File: config.mk
export PLATFORM = ihp-sg13g2
export DESIGN_NAME = mux_dff_deser
export DESIGN_NICKNAME = d
export VERILOG_FILES = /design/src/rtl/mux_dff_pkg.sv /design/src/rtl/mux_dff_stage.sv /design/src/rtl/mux_dff_deser.sv
export SDC_FILE = /design/constraint.sdc
export NUM_CORES = 1
export LEC_CHECK = 0
export ABC_AREA = 1
export ABC_CLOCK_PERIOD_IN_PS = 1400
export BUFFER_PORTS_ARGS = -buffer_cell sg13g2_buf_2
export CORE_AREA = 20 20 83 86
export CTS_BUF_LIST = sg13g2_buf_8
export DETAILED_ROUTE_END_ITERATION = 8
export DIE_AREA = 0 0 103 106
export GPL_TIMING_DRIVEN = 0
export HOLD_SLACK_MARGIN = 0.15
export PLACE_DENSITY = 0.39
export SYNTH_ARGS = -nofsm -noshare
export SYNTH_HDL_FRONTEND = slang
export SYNTH_SLANG_ARGS = --single-unit
File: constraint.sdc
create_clock -name clk -period 1.4 [get_ports clk]
set_input_delay 0.14 -clock clk [delete_from_list [all_inputs] [get_ports clk]]
set_output_delay 0.14 -clock clk [all_outputs]
set_load 0.005 [all_outputs]
File: src/rtl/mux_dff_pkg.sv
// Shared types and helpers for the mux/DFF serial-link receiver.
package mux_dff_pkg;

    typedef enum logic {
        COLLECT = 1'b0,
        PENDING = 1'b1
    } deser_state_t;

    function automatic int cnt_w(input int width);
        return $clog2(width);
    endfunction

endpackage

File: src/rtl/mux_dff_stage.sv
// One bit of the receive shift register: clear beats shift beats hold.
module mux_dff_stage (
    input  logic clk,
    input  logic reset,
    input  logic clr,
    input  logic clr_val,
    input  logic shift,
    input  logic d,
    output logic q
);

    // clr_val lets the entry stage capture w on a frame-sync cycle that also shifts
    always_ff @(posedge clk) begin
        if (reset)
            q <= 1'b0;
        else if (clr)
            q <= clr_val;
        else if (shift)
            q <= d;
    end

endmodule

File: src/rtl/mux_dff_deser.sv
// Serial-in/parallel-out word receiver with valid/ready output and sticky overrun.
module mux_dff_deser
    import mux_dff_pkg::*;
#(
    parameter int WIDTH     = 4,
    parameter int MSB_FIRST = 1
) (
    input  logic             clk,
    input  logic             reset,
    input  logic             w,
    input  logic             E,
    input  logic             L,
    output logic [WIDTH-1:0] Q,
    output logic             q_valid,
    input  logic             q_ready,
    output logic             overrun
);

    localparam int            CW   = cnt_w(WIDTH);
    localparam logic [CW-1:0] LAST = CW'(WIDTH - 1);

    logic [WIDTH-1:0] sr;
    logic [WIDTH-1:0] new_word;
    logic [CW-1:0]    cnt;
    deser_state_t     state;
    deser_state_t     next_state;
    logic             complete;
    logic             handshake;
    logic             load_q;
    logic             set_ovr;

    // The entry stage takes w; every other stage takes its upstream neighbour
    for (genvar i = 0; i < WIDTH; i++) begin : g_stage
        logic d_i;
        logic clr_i;

        if ((MSB_FIRST != 0 && i == 0) || (MSB_FIRST == 0 && i == WIDTH - 1)) begin : g_entry
            assign d_i   = w;
            assign clr_i = E & w;
        end else if (MSB_FIRST != 0) begin : g_up
            assign d_i   = sr[i-1];
            assign clr_i = 1'b0;
        end else begin : g_down
            assign d_i   = sr[i+1];
            assign clr_i = 1'b0;
        end

        mux_dff_stage u_stage (
            .clk     (clk),
            .reset   (reset),
            .clr     (L),
            .clr_val (clr_i),
            .shift   (E),
            .d       (d_i),
            .q       (sr[i])
        );
    end

    always_comb begin
        if (MSB_FIRST != 0)
            new_word = {sr[WIDTH-2:0], w};
        else
            new_word = {w, sr[WIDTH-1:1]};
    end

    assign complete  = E & ~L & (cnt == LAST);
    assign handshake = (state == PENDING) & q_ready;
    assign q_valid   = (state == PENDING);

    always_ff @(posedge clk) begin
        if (reset)
            cnt <= '0;
        else if (L)
            cnt <= E ? CW'(1) : '0;
        else if (E)
            cnt <= (cnt == LAST) ? '0 : cnt + CW'(1);
    end

    always_ff @(posedge clk) begin
        if (reset)
            state <= COLLECT;
        else
            state <= next_state;
    end

    // A completion while a word is pending only replaces it if that word leaves this cycle
    always_comb begin
        next_state = state;
        load_q     = 1'b0;
        set_ovr    = 1'b0;
        case (state)
            COLLECT: begin
                if (complete) begin
                    load_q     = 1'b1;
                    next_state = PENDING;
                end
            end
            PENDING: begin
                if (complete) begin
                    if (handshake)
                        load_q = 1'b1;
                    else
                        set_ovr = 1'b1;
                end else if (handshake) begin
                    next_state = COLLECT;
                end
            end
            default: next_state = COLLECT;
        endcase
    end

    always_ff @(posedge clk) begin
        if (reset) begin
            Q       <= '0;
            overrun <= 1'b0;
        end else begin
            if (load_q)
                Q <= new_word;
            if (set_ovr)
                overrun <= 1'b1;
        end
    end

endmodule

File: ihp-sg13g2_excerpts/config.mk
# Excerpt of ihp-sg13g2/config.mk
# A value set with ?= is a default, which the design's own settings replace.
export DONT_USE_CELLS += \
sg13g2_lgcp_1 \
sg13g2_sighold \
sg13g2_slgcp_1 \
sg13g2_dfrbp_2
export CORE_MARGIN ?= 17.5
export PLACE_DENSITY ?= 0.65
export MIN_ROUTING_LAYER    ?= Metal2
export MAX_ROUTING_LAYER    ?= Metal5
File: ihp-sg13g2_excerpts/tech.lef
# Excerpt of ihp-sg13g2/lef/sg13g2_tech.lef
LAYER Metal2
  TYPE ROUTING ;
  DIRECTION VERTICAL ;
  PITCH 0.48 ;
  WIDTH 0.20 ;
END Metal2
LAYER Metal3
  TYPE ROUTING ;
  DIRECTION HORIZONTAL ;
  PITCH 0.42 ;
  WIDTH 0.20 ;
END Metal3
LAYER Metal4
  TYPE ROUTING ;
  DIRECTION VERTICAL ;
  PITCH 0.48 ;
  WIDTH 0.20 ;
END Metal4
LAYER Metal5
  TYPE ROUTING ;
  DIRECTION HORIZONTAL ;
  PITCH 0.42 ;
  WIDTH 0.20 ;
END Metal5
# Excerpt of ihp-sg13g2/lef/sg13g2_stdcell.lef
SITE CoreSite
  CLASS CORE ;
  SIZE 0.48 BY 3.78 ;
END CoreSite
File: ihp-sg13g2_excerpts/setRC.tcl
# Excerpt of ihp-sg13g2/setRC.tcl
# kohm/um and pF/um, for estimates until the routed wires are extracted.
set_layer_rc -layer Metal2 -resistance 2.53519E-03 -capacitance 1.69121E-04
set_layer_rc -layer Metal3 -resistance 1.54329E-03 -capacitance 1.82832E-04
set_layer_rc -layer Metal4 -resistance 6.31424E-04 -capacitance 1.66454E-04
set_layer_rc -layer Metal5 -resistance 6.84051E-04 -capacitance 8.57431E-05
set_wire_rc -signal -resistance 2.07259E-03 -capacitance 1.73072E-04
set_wire_rc -clock -resistance 2.48603E-03 -capacitance 1.44812E-04
File: ihp-sg13g2_excerpts/cells.lib
/* An excerpt, not the whole library; the values are those that the flow read. Cells: for some kinds
   of gate, the type with the most instances after synthesis of the first run. Some cells of the
   worst setup path after layout of the first run are included. Some of that path's arcs have their
   delay table, with only the index points near the path's slews and loads. The other tables are
   samples, cut to their first index points. Everything else is left out. */
/* ihp-sg13g2/lib/sg13g2_stdcell_typ_1p20V_25C.lib */
library (sg13g2_stdcell_typ_1p20V_25C) {
  delay_model : table_lookup;
  capacitive_load_unit (1,pf);
  leakage_power_unit : "1pW";
  time_unit : "1ns";
  voltage_unit : "1V";
  nom_temperature : 25;
  nom_voltage : 1.2;
  operating_conditions (sg13g2_stdcell_typ_1p20V_25C) {
    process : 1;
    temperature : 25;
    voltage : 1.2;
  }
  lu_table_template (TIMING_DELAY_7x7ds1) {
    variable_1 : input_net_transition;
    variable_2 : total_output_net_capacitance;
  }
  power_lut_template (passive_POWER_7x1ds1) {
    variable_1 : input_transition_time;
  }
  cell (sg13g2_a21oi_1) {
    area : 9.072;
    cell_leakage_power : 114.477;
    pin (Y) {
      direction : "output";
      function : "!((A1*A2)+B1)";
    }
    pin (A1) {
      direction : "input";
      capacitance : 0.00301392;
    }
    pin (A2) {
      direction : "input";
      capacitance : 0.00304949;
    }
    pin (B1) {
      direction : "input";
      capacitance : 0.00287829;
    }
  }
  cell (sg13g2_dfrbpq_1) {
    area : 48.9888;
    cell_leakage_power : 510.516;
    pin (Q) {
      direction : "output";
      function : "IQ";
      timing () {
        related_pin : "CLK";
        timing_sense : non_unate;
        timing_type : rising_edge;
        cell_rise (TIMING_DELAY_7x7ds1) {
          index_1 ("0.0186, 0.0966, 0.174");
          index_2 ("0.001, 0.0234");
          values ( \
            "0.156312, 0.221556", \
            "0.193883, 0.259702", \
            "0.219552, 0.28525" \
          );
        }
      }
    }
    pin (CLK) {
      direction : "input";
      capacitance : 0.00276968;
      internal_power () {
        rise_power (passive_POWER_7x1ds1) {
          index_1 ("0.0186, 0.0966, 0.174");
          values ( \
            "0.0110468, 0.0106605, 0.0106869" \
          );
        }
      }
    }
    pin (D) {
      direction : "input";
      capacitance : 0.00141962;
    }
    pin (RESET_B) {
      direction : "input";
      capacitance : 0.00508666;
    }
    ff (IQ,IQN) {
      clear : "RESET_B'";
      clocked_on : "CLK";
      next_state : "D";
    }
  }
  cell (sg13g2_inv_1) {
    area : 5.4432;
    cell_leakage_power : 63.0032;
    pin (Y) {
      direction : "output";
      function : "!(A)";
    }
    pin (A) {
      direction : "input";
      capacitance : 0.00286745;
    }
  }
  cell (sg13g2_nand2_1) {
    area : 7.2576;
    cell_leakage_power : 81.2456;
    pin (Y) {
      direction : "output";
      function : "!(A*B)";
    }
    pin (A) {
      direction : "input";
      capacitance : 0.00288593;
    }
    pin (B) {
      direction : "input";
      capacitance : 0.00297812;
    }
  }
  cell (sg13g2_nand2b_1) {
    area : 9.072;
    pin (Y) {
      direction : "output";
      function : "!(!A_N*B)";
      timing () {
        related_pin : "B";
        timing_sense : negative_unate;
        timing_type : combinational;
        cell_rise (TIMING_DELAY_7x7ds1) {
          index_1 ("0.0186, 0.0966");
          index_2 ("0.001, 0.0234, 0.039");
          values ( \
            "0.0261567, 0.0904872, 0.133911", \
            "0.0523392, 0.133828, 0.178331" \
          );
        }
      }
    }
    pin (A_N) {
      direction : "input";
      capacitance : 0.00224218;
    }
    pin (B) {
      direction : "input";
      capacitance : 0.00302537;
    }
  }
  cell (sg13g2_nor2_2) {
    area : 10.8864;
    pin (Y) {
      direction : "output";
      function : "!(A+B)";
      timing () {
        related_pin : "A";
        timing_sense : negative_unate;
        timing_type : combinational;
        cell_rise (TIMING_DELAY_7x7ds1) {
          index_1 ("0.0186, 0.0966");
          index_2 ("0.001, 0.0234, 0.039");
          values ( \
            "0.0393946, 0.106203, 0.15156", \
            "0.0627281, 0.136898, 0.183051" \
          );
        }
      }
    }
    pin (A) {
      direction : "input";
      capacitance : 0.00580332;
    }
    pin (B) {
      direction : "input";
      capacitance : 0.00560432;
    }
  }
  cell (sg13g2_nor2b_1) {
    area : 9.072;
    pin (Y) {
      direction : "output";
      function : "!(A+!B_N)";
      timing () {
        related_pin : "B_N";
        timing_sense : positive_unate;
        timing_type : combinational;
        cell_rise (TIMING_DELAY_7x7ds1) {
          index_1 ("0.0186, 0.0966");
          index_2 ("0.001, 0.0234, 0.039");
          values ( \
            "0.0718906, 0.203199, 0.292994", \
            "0.105429, 0.236985, 0.327056" \
          );
        }
      }
    }
    pin (A) {
      direction : "input";
      capacitance : 0.00292348;
    }
    pin (B_N) {
      direction : "input";
      capacitance : 0.00226593;
    }
  }
}
# Yosys cells after proc, flatten, opt, wreduce, memory -nomap -nowiden
# Index checks and enable logic that the tools add are counted.
dict set report word_totals {
  elab_cells 32
  ff_bits 11
  input_bits 6
  output_inout_bits 6
}
dict set report op_classes {
  n_bitwise 6
  n_addsub 1
  eq_ne 1
  reduce_logical 2
  muxes 15
}
# cell count
set ops {}
lappend ops {{$mux W1} 10}
lappend ops {{$mux W2} 3}
lappend ops {{$and A1 B1 Y1} 4}
lappend ops {{$pmux W1 S2} 2}
lappend ops {{$add A2 B1 Y2 const B} 1}
lappend ops {{$eq A2 B2 Y1 const B} 1}
lappend ops {{$not A1 Y1} 2}
lappend ops {{$reduce_bool A2 Y1} 1}
lappend ops {{$reduce_or A2 Y1} 1}

# Longest topological paths before layout
# Gate-level depths: netlist of the first run.
dict set report depth {
  word_depth 5
  ltp_mapped 6
  depth_no_buf 6
}

# Modules after synthesis
# Synthesis of the first run repeated with hierarchy kept, for this count alone.
dict set report hier_totals {
  cells_unflattened 83
  hier_area_um2 1117.7
}
# mod area_each_um2 n_inst cells_per_inst
set by_module_without_submodules {}
lappend by_module_without_submodules {mux_dff_deser 742.1 1 50}
lappend by_module_without_submodules {mux_dff_stage 125.2 3 11}

# Least setup slack after synthesis of the first run
# No wires, ideal clock.
dict set report synth_timing {
  kind {register -> register}
  from {register cnt[0]}
  to {register Q[0]}
  path_slack_ns 0.707
  setup_time_ns 0.120
  t_arrival_ns 0.573
  required_ns 1.280
  path_stages_with_launch 6
  cell_sequence {dfrbpq_1 > nand2_2 > nor2_2 > nand2_2 > nand2b_1 > nor2b_1}
}
dict set report synth_between {
  elab_chain_len 4
  elab_cells_between_ends 5
  cone_classes {eq/ne: 1; mux: 3; bitwise: 1}
}
# element line
set synth_lines {}
lappend synth_lines {{start: declaration} mux_dff_deser.sv:24} ;# logic [CW-1:0] cnt;
lappend synth_lines {{start signal: assignment} mux_dff_deser.sv:74} ;# cnt <= E ? CW'(1) : '0;
lappend synth_lines {{start signal: assignment} mux_dff_deser.sv:76} ;# cnt <= (cnt == LAST) ? '0 : cnt + CW'(1);
lappend synth_lines {{$eq A2 B2 Y1 *} mux_dff_deser.sv:66} ;# assign complete = E & ~L & (cnt == LAST);
lappend synth_lines {{$and A1 B1 Y1 *} mux_dff_deser.sv:66}
lappend synth_lines {{$mux W1, on equally long branches} {mux_dff_deser.sv:99, mux_dff_deser.sv:93}}
lappend synth_lines {{$pmux W1 S2 *} mux_dff_deser.sv:91} ;# case (state)
lappend synth_lines {{end signal: assignment} mux_dff_deser.sv:118} ;# Q <= new_word;
lappend synth_lines {{end: declaration} mux_dff_deser.sv:13} ;# output logic [WIDTH-1:0] Q,
# Mark *: on every way between the ends. The rest lies on a longest branch, timed or not.
# A chain may end at the register's enable or synchronous reset.

# Final worst setup path of the first run
# Ends and elaborated chain as after synthesis.

# Cells and area after synthesis of the first run, for the excerpt's cell types
# cell count area_um2
set synth_cell_usage {}
lappend synth_cell_usage {dfrbpq_1 11 538.9}
lappend synth_cell_usage {inv_1 8 43.5}
lappend synth_cell_usage {a21oi_1 6 54.4}
lappend synth_cell_usage {nand2_1 6 43.5}
lappend synth_cell_usage {nand2b_1 5 45.4}
lappend synth_cell_usage {nor2b_1 4 36.3}
lappend synth_cell_usage {nor2_2 1 10.9}
lappend synth_cell_usage {{other types (9)} 19 183.2}
lappend synth_cell_usage {{all cells} 60 956.2}

# Cell delays on the worst setup path of the routed design of the first run
# Extracted parasitics: loads include the wires, and delays are computed at the effective capacitance, not at the whole load.
dict set report layout_path_start {
  kind {register -> register}
  launch_clk_at_ns 0.1244
}
# cell arc edges input_wire_delay_ns in_slew_ns fanout output_load_pF cell_delay_ns t_out_ns
set layout_arcs {}
lappend layout_arcs {dfrbpq_1 CLK->Q rise->rise 0.0000 0.0263 4 0.0175 0.2080 0.3324}
lappend layout_arcs {nand2_2 A->Y rise->fall 0.0002 0.0789 2 0.0094 0.0654 0.3979}
lappend layout_arcs {nor2_2 A->Y fall->rise 0.0000 0.0487 7 0.0290 0.1340 0.5320}
lappend layout_arcs {nand2_2 A->Y rise->fall 0.0004 0.1334 4 0.0169 0.1002 0.6327}
lappend layout_arcs {nand2b_1 B->Y fall->rise 0.0003 0.0775 1 0.0032 0.0535 0.6865}
lappend layout_arcs {nor2b_1 B_N->Y rise->rise 0.0000 0.0390 1 0.0029 0.0916 0.7781}
dict set report layout_capture {
  t_arrival_ns 0.7781
  required_ns 1.4040
  path_slack_ns 0.6259
}

==> flow_summary.ini, run 1 <==
[clocking]
cts_setup_buffers = 0
clkTransAtPathRegs_ps = 30
htree_levels = 1
cts-root-buf = buf_8
cts_hold_buf = 0
cts.sinks = 11
ctsResizeCount = 0
cts_buffer_depth = 2
clk_latency_ps = 130
cts_buffers = 3
cts_tree = done

[drt]
drcViolationCount = 0
vias = 408
drt-initial-drc-count = 6
routedWlPerCell_um = 17.68
drtPass1Iterations = 2
avgViaCountPerCell = 4.800
detail-route-antenna-nets = 0
wirelength_mm = 1.503

[synth]
ys_types = 16
syn_avg_cell_area_sq_um = 15.94
syn_area_sq_um = 956.2
synth-seq-cells = 11
yosysWarnings = 1
syn_inst = 60
ys_seq_area_frac = 0.5636

[setup_path]
reg2reg_setup_slack_ps = 630
crit_path_max_fanout = 7
cp_data_required_time_ps = 1400
start_kind = flip-flop
path_class = reg -> reg
setup.worst_path.start = cnt[0]$_SDFFE_PP0P_
end_kind = flip-flop
critPathArrivalTime_ps = 780
r2r-start = cnt[0]$_SDFFE_PP0P_

[floorplan]
die_h_um = 106
rows = 16
core_sq_mm = 0.003774
start_util = 0.2534
io_pins = 12
die_x_um = 103
taps = 0
die-area_sq_mm = 0.01092

[sta]
fin_crit_sh = 0.5529
grt_setup_unrepaired = no
finalCriticalPeriod_ps = 774.1
drv_fanout = 0
final-setup-viol-count = 0
setup_ws_ps = 625.9
final-hold-violation-count = 0
fin_tns_setup_ps = 0
max_freq_mhz = 1292
slew_viol_final = 0
timing.slew.headroom = 0.9468
worst_slew_pin_slew_ps = 133.4
skew_ps = 0.8573

[place]
pre_cts_slack_ps = 603.8
placed_area_sq_mm = 0.001129
port_buffers = 11
hpwl_mm = 1.226
place_congestion = 0.4782

[layout]
post-route-util = 0.3192
fin_area_sq_mm = 0.001205
num-nets-final = 92
final_cell_mix = dfrbpq_1, tiehi, buf_2
antennaDiodeCount = 0
area_growth_pct = 26.00
drive_gt1_frac = 0.2353

[global_routing]
grt_overflow = 0
grt_pass1_vias = 441
grt_use_total = 0.02273
grt_first_pass_wirelength_mm = 2.541
grt_start_max_net_pins = 8
antenna_found_initial = 0

[job]
max-cap-violations = 0

[pwr]
powerDensity_mw_per_mm2 = 581.2
peakVddDrop_mv = 4.155
leakage_uw = 0.1632
total_power_uw = 700.2

[min_path]
hold_class = in -> reg
hp-start = reset

[status]
status = finished, final reports clean
## layout make-up
| cell class | instances | area, sq um |
|---|---|---|
| inverter | 9 | 54.43 |
| clock buffer | 3 | 70.76 |
| fill | 261 | 2569 |
| tie | 11 | 79.83 |
| timing repair buffer | 11 | 99.79 |
| sequential | 11 | 538.9 |
| clock inverter | 1 | 5.443 |
| multi-input combinational | 39 | 355.6 |
## cell families (layout without fill, tap and decap cells)
family | count (synthesis) | after routing | synth area share
AND/OR/NAND/NOR | 28 | 28 | 0.2619
AO/OA/AOI/OAI | 11 | 11 | 0.1100
flip-flops | 11 | 11 | 0.5636
buffers and inverters | 9 | 24 | 0.05693
other | 1 | 11 | 0.007590
## critical path: stages (launching register included)
cell and delay (ps):
dfrbpq_1 210, nand2_2 70, nor2_2 130, nand2_2 100, nand2b_1 50, nor2b_1 90
## per-layer routing
layer   global-route usage  vias up  wire, um
Metal2             0.05011      164       675
Metal3             0.04180        2       818
Metal5                   0        -         0
Metal1                   -      242         -
Metal4                   0        0         9
## state kept, by name (all words and copies together), names as in the netlist
name / count
q_valid: 1
Q: 4
cnt: 2
g_stage.u_stage.q: 3
overrun: 1
## worst paths after layout
| path | endpoint | cells past startpoint |
|---|---|---|
| setup / recovery | Q[0]$_SDFFE_PP0P_ | 5 |
| hold / removal | q_valid$_SDFF_PP0_ | 2 |
| setup reg to reg | Q[0]$_SDFFE_PP0P_ | 5 |
| hold reg to reg | g_stage[2].u_stage.q$_SDFFE_PP0P_ | 2 |
## synthesized netlist by cell type (all sizes together)
master  instances  area, sq um
a21o            1        12.70
a21oi           6        54.43
a22oi           1        10.85
dfrbpq         11        538.9
inv             9        54.43
nand2           9        76.20
nand2b          6        59.88
nand3           5        45.36
nor2            4        32.66
nor2b           4        36.29
o21ai           3        27.22
tiehi           1        7.258
## metrics by stage
stage | cells | hold slack [ps]
after global routing | 85 | 190.1
after floorplan | 70 | 192.7
after detailed placement | 81 | 283.6
final | 85 | 177.3
after global placement | 81 | 290.8
after CTS | 85 | 177.7
## power by group
group / total [uW] / internal (uW) / switching, uW
combinational: 26.1 / 10.3 / 15.8
clock: 239 / 160 / 79.0
sequential: 435 / 432 / 2.49
total: 700 / 603 / 97.3
Note: power is estimated with default switching activity, not from simulation.
==> inputs of run 2 (changes only) <==
--- a/config.mk
+++ b/config.mk
@@ -6,7 +6,7 @@
 export NUM_CORES = 1
 export LEC_CHECK = 0
 export ABC_AREA = 1
-export ABC_CLOCK_PERIOD_IN_PS = 1400
+export ABC_CLOCK_PERIOD_IN_PS = 800
 export BUFFER_PORTS_ARGS = -buffer_cell sg13g2_buf_2
 export CORE_AREA = 20 20 83 86
 export CTS_BUF_LIST = sg13g2_buf_8
==> constraint.sdc (replaced) <==
create_clock -name clk -period 0.8 [get_ports clk]
set_input_delay 0.08 -clock clk [delete_from_list [all_inputs] [get_ports clk]]
set_output_delay 0.08 -clock clk [all_outputs]
set_load 0.005 [all_outputs]
==> flow_summary.ini, run 2 (synthesis gave the netlist of run 1 again) <==
[sta]
timing.slew.headroom = 0.9555
fin_crit_sh = 0.9497
final-hold-violation-count = 0
skew_ps = 0.8023
slew_viol_final = 0
drv_fanout = 0
final-setup-viol-count = 0
max_freq_mhz = 1316
holdWs_ps = 164.3
setup_ws_ps = 40.25
finalCriticalPeriod_ps = 759.7
worst_slew_pin_slew_ps = 111.6

[pwr]
powerDensity_mw_per_mm2 = 984.3
leakage_uw = 0.1615
peakVddDrop_mv = 7.284
total_power_uw = 1231

[clocking]
clk_latency_ps = 120
cts_buffers = 3
cts_buffer_depth = 2
clkTransAtPathRegs_ps = 30
cts_tree = done
cts-root-buf = buf_8
cts.sinks = 11
htree_levels = 1

[global_routing]
antenna_found_initial = 0
grt_overflow = 0
grt_pass1_vias = 441
grt_use_total = 0.02264
grt_start_max_net_pins = 8
grt_first_pass_wirelength_mm = 2.534

[layout]
final_cell_mix = buf_2, tiehi, dfrbpq_1
largest_register = Q
drive_gt1_frac = 0.2697
num-nets-final = 96
area_growth_pct = 30.74
antennaDiodeCount = 0
largest_reg_flops = 4
post-route-util = 0.3313
layout_commonest_cell = buf_2
num-fill-cells = 258
reg.largest.list = Q (4), g_stage.u_stage.q (3), cnt (2)

[setup_path]
critPathArrivalTime_ps = 760
end_kind = flip-flop
r2r-start = cnt[1]$_SDFFE_PP0P_
cp_data_required_time_ps = 800
start_kind = input port
crit_path_max_fanout = 6
reg2reg_setup_slack_ps = 80
setup.worst_path.start = reset
path_class = in -> reg

[status]
status = finished, final reports clean

[place]
place_congestion = 0.4782
pre_cts_slack_ps = 16.89
port_buffers = 11
hpwl_mm = 1.226

[floorplan]
start_util = 0.2534
rows = 16
die_h_um = 106
core_sq_mm = 0.003774
taps = 0
io_pins = 12
die_x_um = 103
die-area_sq_mm = 0.01092

[min_path]
hold_class = in -> reg
hp-start = w

[job]
max-cap-violations = 0

[drt]
detail-route-antenna-nets = 0
drt-initial-drc-count = 6
drcViolationCount = 0
routedWlPerCell_um = 17.03
wirelength_mm = 1.516
avgViaCountPerCell = 4.820
drtPass1Iterations = 4
vias = 429
run 2: changes by cell type in the layout (fill, tap and decap cells not counted):
| cell | delta |
|---|---|
| inv_2 | +1 |
| dfrbpq_2 | +2 |
| buf_1 | +2 |
| dfrbpq_1 | -2 |
| inv_1 | -1 |
| dlygate4sd3_1 | +1 |
| buf_2 | +1 |
run 2: final cells by class:
type / instances / area [sq um] / share of cell area
Tie cell: 11 / 79.83 / 0.06386
Clock buffer: 3 / 70.76 / 0.05660
Timing Repair Buffer: 15 / 139.7 / 0.1118
Inverter: 9 / 56.25 / 0.04499
Sequential cell: 11 / 542.5 / 0.4340
Multi-Input combinational cell: 39 / 355.6 / 0.2845
Clock inverter: 1 / 5.443 / 0.004354
run 2: path summary, 6_finish.rpt:
| check | to | cells after the start |
|---|---|---|
| max reg2reg | Q[3]$_SDFFE_PP0P_ | 6 |
| max | g_stage[1].u_stage.q$_SDFFE_PP0P_ | 5 |
| min reg2reg | g_stage[2].u_stage.q$_SDFFE_PP0P_ | 2 |
| min | g_stage[0].u_stage.q$_SDFFE_PP0P_ | 3 |
run 2: critical path, stage by stage:
cell,delay [ps]
dlygate4sd3_1,360
buf_2,110
nor2_1,90
o21ai_1,60
a21oi_1,60
run 2: metrics by stage:
step	setup TNS (ps)	instances	instance area (sq um)
6_report	0	89	1250
5_1_grt	-1.091	89	1250
4_1_cts	0	86	1221
3_5_place_dp	0	81	1129
3_3_place_gp	0	81	1129
2_1_floorplan	0	70	1029
run 2: layer usage:
metal,share of wire,vias to the layer above,global-route usage,wire length [um]
Metal5,0,-,0,0
Metal4,0.022,0,0,34
Metal3,0.54,4,0.04147,815
Metal2,0.44,176,0.05011,666
Metal1,-,249,-,-
run 2: what timing repair did:
action / in CTS / in global routing
hold endpoints to repair: 4 / 0
setup buffers: 0 / 3
hold buffers: 1 / 0
setup endpoints to repair: 0 / 5
gates resized for setup: 0 / 3
run 2: report_power, final:
part	switching, uW	internal (uW)
registers	4.01	758
logic	29.3	21.8
clock network	137	280
==> inputs of run 3 (changes only) <==
--- a/config.mk
+++ b/config.mk
@@ -8,13 +8,14 @@
 export ABC_AREA = 1
 export ABC_CLOCK_PERIOD_IN_PS = 800
 export BUFFER_PORTS_ARGS = -buffer_cell sg13g2_buf_2
-export CORE_AREA = 20 20 83 86
+export CORE_AREA = 25 25 88 91
 export CTS_BUF_LIST = sg13g2_buf_8
 export DETAILED_ROUTE_END_ITERATION = 8
-export DIE_AREA = 0 0 103 106
+export DIE_AREA = 0 0 113 116
 export GPL_TIMING_DRIVEN = 0
 export HOLD_SLACK_MARGIN = 0.15
-export PLACE_DENSITY = 0.39
+export PLACE_DENSITY = 0.43
 export SYNTH_ARGS = -nofsm -noshare
 export SYNTH_HDL_FRONTEND = slang
+export SYNTH_HIERARCHICAL = 1
 export SYNTH_SLANG_ARGS = --single-unit
==> flow_summary.ini, run 3 <==
[sta]
final-hold-violation-count = 0
worst_slew_pin_slew_ps = 108.2
grt_setup_unrepaired = no
timing.slew.headroom = 0.9569
finalCriticalPeriod_ps = 730.9
final-setup-viol-count = 0
holdWs_ps = 217.2
max_freq_mhz = 1368
fin_tns_setup_ps = 0
slew_viol_final = 0
skew_ps = 2.779
fin_crit_sh = 0.9136
drv_fanout = 0

[setup_path]
r2r_cells = 6
end_kind = flip-flop
crit_path_max_fanout = 8
cp_data_required_time_ps = 800
start_kind = input port
path_class = in -> reg
r2r-start = cnt[0]$_SDFFE_PP0P_
critPathArrivalTime_ps = 730
r2r-end = Q[2]$_SDFFE_PP0P_
reg2reg_setup_slack_ps = 80

[floorplan]
die-area_sq_mm = 0.01311
io_pins = 12
core_sq_mm = 0.004010
rows = 17
taps = 0
start_util = 0.2787
die_h_um = 116
die_x_um = 113

[clocking]
cts_tree = done
clk_latency_ps = 130
clkTransAtPathRegs_ps = 30
cts.sinks = 11
cts_buffers = 3
cts_buffer_depth = 2
cts-root-buf = buf_8
htree_levels = 1

[layout]
reg.largest.list = Q (4), g_stage.u_stage/q (3), cnt (2)
final_cell_mix = inv_1, buf_2, tiehi, nand2_1, dfrbpq_1
largest_reg_flops = 4
antennaDiodeCount = 0
area_growth_pct = 27.11
largest_register = Q
fin_area_sq_mm = 0.001421
num-nets-final = 118
fin_cells = 111
post-route-util = 0.3543
num-fill-cells = 277
drive_gt1_frac = 0.2793

[min_path]
hold_class = in -> reg
holdPathEnd = cnt[0]$_SDFFE_PP0P_
hp-start = L
whs_path_depth = 4

[drt]
routedWlPerCell_um = 16.45
avgViaCountPerCell = 4.459
detail-route-antenna-nets = 0
vias = 495
drtPass1Iterations = 4
drt-initial-drc-count = 29
wirelength_mm = 1.826
drcViolationCount = 0

[synth]
ys_seq_area_frac = 0.4821
yosysWarnings = 6
yosys-top-cells-count = inv_1, dfrbpq_1, nand2_1
syn_inst = 83
synth_area_leaders = dfrbpq_1, nand2_1, inv_1
ys_types = 17
syn_avg_cell_area_sq_um = 13.47
synth-seq-cells = 11
synth_top_cell_by_area = dfrbpq_1
synth_top_area_frac = 0.4821
synth_ff_type = dfrbpq_1
syn_area_sq_mm = 0.001118
synth.most_common_cell = inv_1

[pwr]
peakVddDrop_mv = 6.304
powerDensity_mw_per_mm2 = 898.2
leakage_uw = 0.1666

[global_routing]
antenna_found_initial = 0
grt_start_max_net_pins = 9
grt_pass1_vias = 545
grt_overflow = 0
grt_use_total = 0.02137
grt_first_pass_wirelength_mm = 3.067

[place]
port_buffers = 11
place_congestion = 0.4854
placed_area_sq_mm = 0.001283
placed_cells = 103
hpwl_mm = 1.420

[job]
max-cap-violations = 0

[status]
status = finished, final reports clean
run 3: what timing repair did:
action / 4_1_cts / 5_1_grt
endpoints found under the setup margin: 4 / 4
hold buffers: 2 / 0
pin swaps: 1 / 1
setup buffers: 2 / 0
hold endpoints to repair: 3 / 0
resized for setup: 1 / 3
run 3: critical path: stages:
cell and delay (ps):
dlygate4sd3_1 360, buf_2 120, inv_2 60, nand2_1 60
nor2b_1 50
run 3: per-layer routing:
metal / wire [um] / part of all wire / GRT usage
Metal4: 0 / 0 / 0
Metal5: 0 / 0 / 0
Metal2: 1026 / 0.56 / 0.05239
Metal3: 800 / 0.44 / 0.03471
run 3: worst max path at each step:
stage / from / endpoint / slack (ps) / depth (start not counted)
2_1_floorplan: cnt[0]$_SDFFE_PP0P_ / Q[0]$_SDFFE_PP0P_ / 110 / 5
3_3_place_gp: E / Q[2]$_SDFFE_PP0P_ / -40 / 6
3_5_place_dp: E / Q[2]$_SDFFE_PP0P_ / -180 / 7
4_1_cts: reset / Q[2]$_SDFFE_PP0P_ / 20 / 5
5_1_grt: cnt[0]$_SDFFE_PP0P_ / Q[0]$_SDFFE_PP0P_ / 10 / 6
6_report: reset / Q[2]$_SDFFE_PP0P_ / 70 / 5
run 3: cells by family (layout without fill, tap and decap cells):
| kind of cell | after synthesis | in the layout | share of synthesized area |
|---|---|---|---|
| buffers and inverters | 18 | 38 | 0.09416 |
| other | 5 | 13 | 0.03247 |
| AOI/OAI and AO/OA | 7 | 7 | 0.05682 |
| and+or+nand+nor | 42 | 42 | 0.3344 |
| DFF | 11 | 11 | 0.4821 |
run 3: final cells by class:
type,instances,area [sq um],area share
flip-flops and latches,11,540.7,0.3806
multi-input cells,49,442.7,0.3116
repair buffers,16,159.7,0.1124
inverters,18,107.1,0.07535
tie cells,13,94.35,0.06641
clock buffers,3,70.76,0.04981
clock inverters,1,5.443,0.003831
run 3: power breakdown:
part / internal [uW] / switching (uW)
logic: 34.9 / 42.4
clock network: 280 / 147
registers: 763 / 7.91
total: 1080 / 198
run 3: metrics by stage:
step | setup WS (ps) | total power (uW)
floorplan | 109.8 | 818.1
global placement | -38.99 | 844.0
detailed placement | -182.8 | 846.2
CTS | 16.82 | 1291
global route | 13.02 | 1331
finish | 69.12 | 1276
